**src/rtl/fetch_ctrl_pkg.sv**
```systemverilog
// Shared types and defaults for the instruction fetch controller.
package fetch_ctrl_pkg;

  // Default fetch address width, reset vector and PC stride (bytes).
  localparam int          FC_ADDR_W   = 32;
  localparam logic [31:0] FC_RESET_PC = 32'h0000_0000;
  localparam int          FC_INST_B   = 4;

  // RUN: IF shows mem_rdata directly. HOLD: IF shows the held instruction.
  typedef enum logic {
    FC_RUN  = 1'b0,
    FC_HOLD = 1'b1
  } fc_state_e;

endpackage

```
**src/rtl/fetch_ctrl_dff.sv**
```systemverilog
// Generic register cell: rising-edge D flop with synchronous active-high reset.
module fetch_ctrl_dff #(
  parameter int         W       = 1,
  parameter logic [W-1:0] RST_VAL = '0
) (
  input  logic         clk,
  input  logic         rst,
  input  logic [W-1:0] d,
  output logic [W-1:0] q
);

  // Load the reset value when rst is sampled high, else capture d.
  always_ff @(posedge clk) begin
    if (rst) begin
      q <= RST_VAL;
    end else begin
      q <= d;
    end
  end

endmodule

```
**src/rtl/fetch_ctrl.sv**
```systemverilog
// IF-stage fetch sequencer: owns the fetch PC, issues single-outstanding
// requests to the shared instruction port, and steers the IF hold register
// so a stalled instruction survives changes on mem_rdata.
module fetch_ctrl
  import fetch_ctrl_pkg::*;
#(
  parameter int                ADDR_W   = FC_ADDR_W,
  parameter logic [ADDR_W-1:0] RESET_PC = ADDR_W'(FC_RESET_PC),
  parameter int                INST_B   = FC_INST_B
) (
  input  logic              clk,
  input  logic              rst,
  input  logic              stall,
  input  logic              jump_en,
  input  logic [ADDR_W-1:0] jump_addr,
  output logic              mem_req,
  output logic [ADDR_W-1:0] mem_addr,
  input  logic              mem_gnt,
  output logic              inst_CE,
  output logic              inst_sel,
  output logic              inst_valid,
  output logic [ADDR_W-1:0] inst_pc
);

  logic [ADDR_W-1:0] fetch_pc_d, fetch_pc_q;
  logic [ADDR_W-1:0] resp_pc_d, resp_pc_q;
  logic              resp_pend_d, resp_pend_q;
  fc_state_e         st_d;
  logic              st_q;

  fetch_ctrl_dff #(.W(ADDR_W), .RST_VAL(RESET_PC)) u_fetch_pc (
    .clk(clk), .rst(rst), .d(fetch_pc_d), .q(fetch_pc_q)
  );

  fetch_ctrl_dff #(.W(ADDR_W), .RST_VAL(RESET_PC)) u_resp_pc (
    .clk(clk), .rst(rst), .d(resp_pc_d), .q(resp_pc_q)
  );

  fetch_ctrl_dff #(.W(1), .RST_VAL(1'b0)) u_resp_pend (
    .clk(clk), .rst(rst), .d(resp_pend_d), .q(resp_pend_q)
  );

  fetch_ctrl_dff #(.W(1), .RST_VAL(1'(FC_RUN))) u_st (
    .clk(clk), .rst(rst), .d(st_d), .q(st_q)
  );

  logic              pres;
  logic              consume;
  logic              req_int;
  logic [ADDR_W-1:0] addr_int;
  logic              acc;
  fc_state_e         st_cur;

  // Next-state and output logic; reset forces every output to its idle value.
  always_comb begin
    st_cur     = fc_state_e'(st_q);
    fetch_pc_d = fetch_pc_q;
    resp_pc_d  = resp_pc_q;
    resp_pend_d = 1'b0;
    st_d       = st_cur;

    // An instruction is in IF either fresh from memory or from the hold register.
    pres     = ((st_cur == FC_RUN) && resp_pend_q) || (st_cur == FC_HOLD);
    consume  = pres && !stall && !jump_en;
    req_int  = jump_en || !pres || consume;
    addr_int = jump_en ? jump_addr : fetch_pc_q;
    acc      = req_int && mem_gnt;

    if (acc) begin
      resp_pc_d   = addr_int;
      fetch_pc_d  = addr_int + ADDR_W'(INST_B);
      resp_pend_d = 1'b1;
    end else if (jump_en) begin
      // Ungranted redirect: remember the target so the retry goes there.
      fetch_pc_d = jump_addr;
    end

    if (jump_en) begin
      st_d = FC_RUN;
    end else if ((st_cur == FC_RUN) && resp_pend_q && stall) begin
      st_d = FC_HOLD;
    end else if ((st_cur == FC_HOLD) && !stall) begin
      st_d = FC_RUN;
    end

    mem_req    = req_int;
    mem_addr   = addr_int;
    inst_CE    = (st_cur == FC_RUN) && resp_pend_q && stall && !jump_en;
    inst_sel   = (st_cur == FC_HOLD);
    inst_valid = pres && !jump_en;
    inst_pc    = resp_pc_q;

    if (rst) begin
      mem_req    = 1'b0;
      mem_addr   = RESET_PC;
      inst_CE    = 1'b0;
      inst_sel   = 1'b0;
      inst_valid = 1'b0;
      inst_pc    = RESET_PC;
    end
  end

endmodule

```
**config.mk**
```make
export PLATFORM = asap7
export DESIGN_NAME = fetch_ctrl
export DESIGN_NICKNAME = d
export VERILOG_FILES = /design/src/rtl/fetch_ctrl_pkg.sv /design/src/rtl/fetch_ctrl_dff.sv /design/src/rtl/fetch_ctrl.sv
export SDC_FILE = /design/constraint.sdc
export NUM_CORES = 1
export LEC_CHECK = 0
export BUFFER_PORTS_ARGS = -buffer_cell BUFx2_ASAP7_75t_R
export CAP_MARGIN = 20
export CORE_UTILIZATION = 45
export CORNER = BC
export DETAILED_ROUTE_END_ITERATION = 16
export GPL_TIMING_DRIVEN = 0
export PLACE_DENSITY = 0.7
export SYNTH_ARGS = -nofsm -noshare
export SYNTH_HDL_FRONTEND = slang
export SYNTH_SLANG_ARGS = --single-unit
```
**constraint.sdc**
```tcl
# times in ps, capacitances in fF
create_clock -name clk -period 430 [get_ports clk]
set_clock_uncertainty 15 [all_clocks]
set_input_delay 86 -clock clk [delete_from_list [all_inputs] [get_ports clk]]
set_output_delay 86 -clock clk [all_outputs]
set_load 2 [all_outputs]
```
==> results.json <==
{
  "drt_first_pass_iters": 3,
  "netlist_instances": 422,
  "period_share_pct": 82.9,
  "hold_ws_ps": 34.1,
  "finalHoldViolCount": 0,
  "final_common_cell": "BUFx2",
  "outcome": "finished, final reports clean",
  "rsz0062_at_grt": "false",
  "synth_area_leaders": "DFFHQNx1 36%, NOR2x1 13%, OA21x2 6.1%, AND2x2 5.4%, NAND2x1 5.2%",
  "synth.top_cell.area_share_pct": 35.8,
  "synth.cell_area_sq_um": 53.8,
  "grt.overflow.total": 0,
  "clockRootBuffer": "BUFx4",
  "clock_sinks": 66,
  "wire_per_inst_microns": 2.14,
  "critPathRequiredTime_ps": 329,
  "ys_warn_count": 1,
  "clk_latency_ps": 48,
  "clk_path_buf_depth": 2,
  "grt_first_pass_wirelength_mm": 2.00,
  "max_freq_mhz": 2810,
  "cts_setup_buffers": 0,
  "crit_fanout": 10,
  "hold_class": "reg2reg",
  "gp_congestion": 0.569,
  "grt_pass1_vias": 4048,
  "cts_buffers": 9,
  "synth-main-ff-cell": "DFFHQNx1",
  "initial_utilization_pct": 45.9,
  "drc_errors": 0,
  "yosys.area.top_type": "DFFHQNx1",
  "hpwl_mm": 1.00,
  "ys_ff_latch": 66,
  "clk_pin_slew_ps": 16,
  "drtAntennaViolNets": 0,
  "fin_setup_tns_ps": 0,
  "ys_async_sr_fraction_pct": 0,
  "grtUsageTotal_pct": 9.65,
  "endpoint_kind": "output pin",
  "worstSetupStartpointType": "input port",
  "critPathArrivalTime_ps": 255,
  "fp.dieArea_sq_um": 167,
  "layout_min_cycle_time_ps": 356,
  "num_io_pins": 105,
  "drive_gt1_share_pct": 46.1,
  "yosysSeqAreaShare_pct": 35.8,
  "stdcell_count": 620,
  "slew_violations": 0,
  "synth_fp_nets": 459,
  "slew_headroom_pct": 84.1,
  "setup-violations-final": 0,
  "dp_cells": 604,
  "fp.coreArea_sq_um": 117,
  "cts_tree": "done",
  "drt_wl_total_mm": 1.33,
  "grt_max_degree": 11,
  "syn_to_final_growth_pct": 21.3,
  "critical_path_class": "in2out",
  "hold_buffers": 0,
  "worst_slew_pin_slew_ps": 50.7,
  "fillCellCount": 689,
  "num_vias": 4248,
  "synth.avg_cell_area_sq_um": 0.127,
  "viasPerCell": 6.85,
  "p_leak_nw": 40.1,
  "final_cell_mix": "128 x BUFx2, 82 x NOR2x1, 66 x DFFHQNx1, 33 x AND2x2",
  "num_antenna_cells": 0,
  "rows": 40,
  "post_cts_resized": 0,
  "port_buffers": 102,
  "power_density_nw_per_um2": 8620,
  "maxCapViolations": 0,
  "die_h_microns": 12.9,
  "nets": 572,
  "ir_worst_vdd_mv": 3.28,
  "htreeDepth": 3,
  "yosysUniqueCellTypes": 30,
  "die_w_microns": 12.9,
  "drt_iter0_drc": 88
}
==> cell type report <==
class | instances | area (sq um) | area share [%]
plain buffers | 29 | 2.61 | 4.00
clock buffers | 15 | 1.60 | 2.46
clock inverters | 1 | 0.0729 | 0.112
inverters | 15 | 0.656 | 1.01
multi-input cells | 312 | 31.3 | 47.9
flip-flops and latches | 66 | 19.2 | 29.5
well taps | 80 | 2.33 | 3.58
repair buffers | 102 | 7.44 | 11.4
==> stage by stage <==
| step | util [%] | area (sq um) | power, mW | setup slack (ps) |
|---|---|---|---|---|
| detailed placement | 54.2 | 63.5 | 0.399 | 78.5 |
| global placement | 54.2 | 63.5 | 0.398 | 78.6 |
| floorplan | - | 53.8 | 0.365 | 111 |
| CTS | 55.6 | 65.2 | 0.564 | 77.4 |
| finish | 55.6 | 65.2 | 0.562 | 73.7 |
| global route | 55.6 | 65.2 | 0.577 | 66.4 |
==> flip-flops by register name, indices dropped and copies added (netlist names) <==
signal,cells
u_fetch_pc.q,32
u_resp_pc.q,32
u_resp_pend.q,1
u_st.q,1
==> synthesized netlist by cell type (2+ instances only) <==
cell / instances
XNOR2x2: 12
DFFHQNx1: 66
AO32x1: 4
BUFx6f: 4
AND2x2: 33
NOR3x1: 2
AOI21x1: 6
NAND3x1: 6
AND3x1: 28
NAND2x1: 32
OR2x2: 4
OA21x2: 32
AO21x1: 24
AND5x1: 4
OR3x1: 5
INVx1: 15
BUFx2: 23
AND4x1: 11
OA22x2: 16
OAI21x1: 3
NOR2x1: 82
XOR2x2: 2
==> critical path, cell delays in order <==
cell and delay, ps:
BUFx6f 13, BUFx3 23, BUFx2 28, BUFx2 32, NAND2x1 16, OA21x2 22, NOR2x1 8, BUFx2 18
==> metal layers <==
layer	wire length, microns	track usage, %	up-vias
M1	-	-	1647
M2	522	21.9	2246
M3	596	18.4	278
M4	143	3.03	77
M5	64	4.12	0
M6	0	0	0
M7	0	0	-
==> power by group <==
group	switching, mW	total, mW	internal, mW
logic	0.0698	0.133	0.0628
clock network	0.0841	0.171	0.0865
registers	0.00784	0.259	0.251
==> path summary, 6_finish.rpt <==
path                              start                           to  slack [ps]  cells past startpoint
max reg2reg         u_st.q$_SDFFE_PP0P_  u_fetch_pc.q[23]$_SDFF_PP0_         176                      7
min reg2reg  u_fetch_pc.q[0]$_SDFF_PP0_   u_fetch_pc.q[0]$_SDFF_PP0_          34                      2
max                             jump_en                  mem_addr[0]          74                      8
min          u_fetch_pc.q[0]$_SDFF_PP0_   u_fetch_pc.q[0]$_SDFF_PP0_          34                      2
==> cells by family (layout without fill, tap and decap cells) <==
group,Yosys count,count (layout),synth area share [%]
compound gates,89,89,18.3
flops,66,66,35.8
simple gates,209,209,35.7
buf+inv,44,162,6.07
xor+xnor,14,14,4.18
Note: power is estimated with default switching activity, not from simulation.
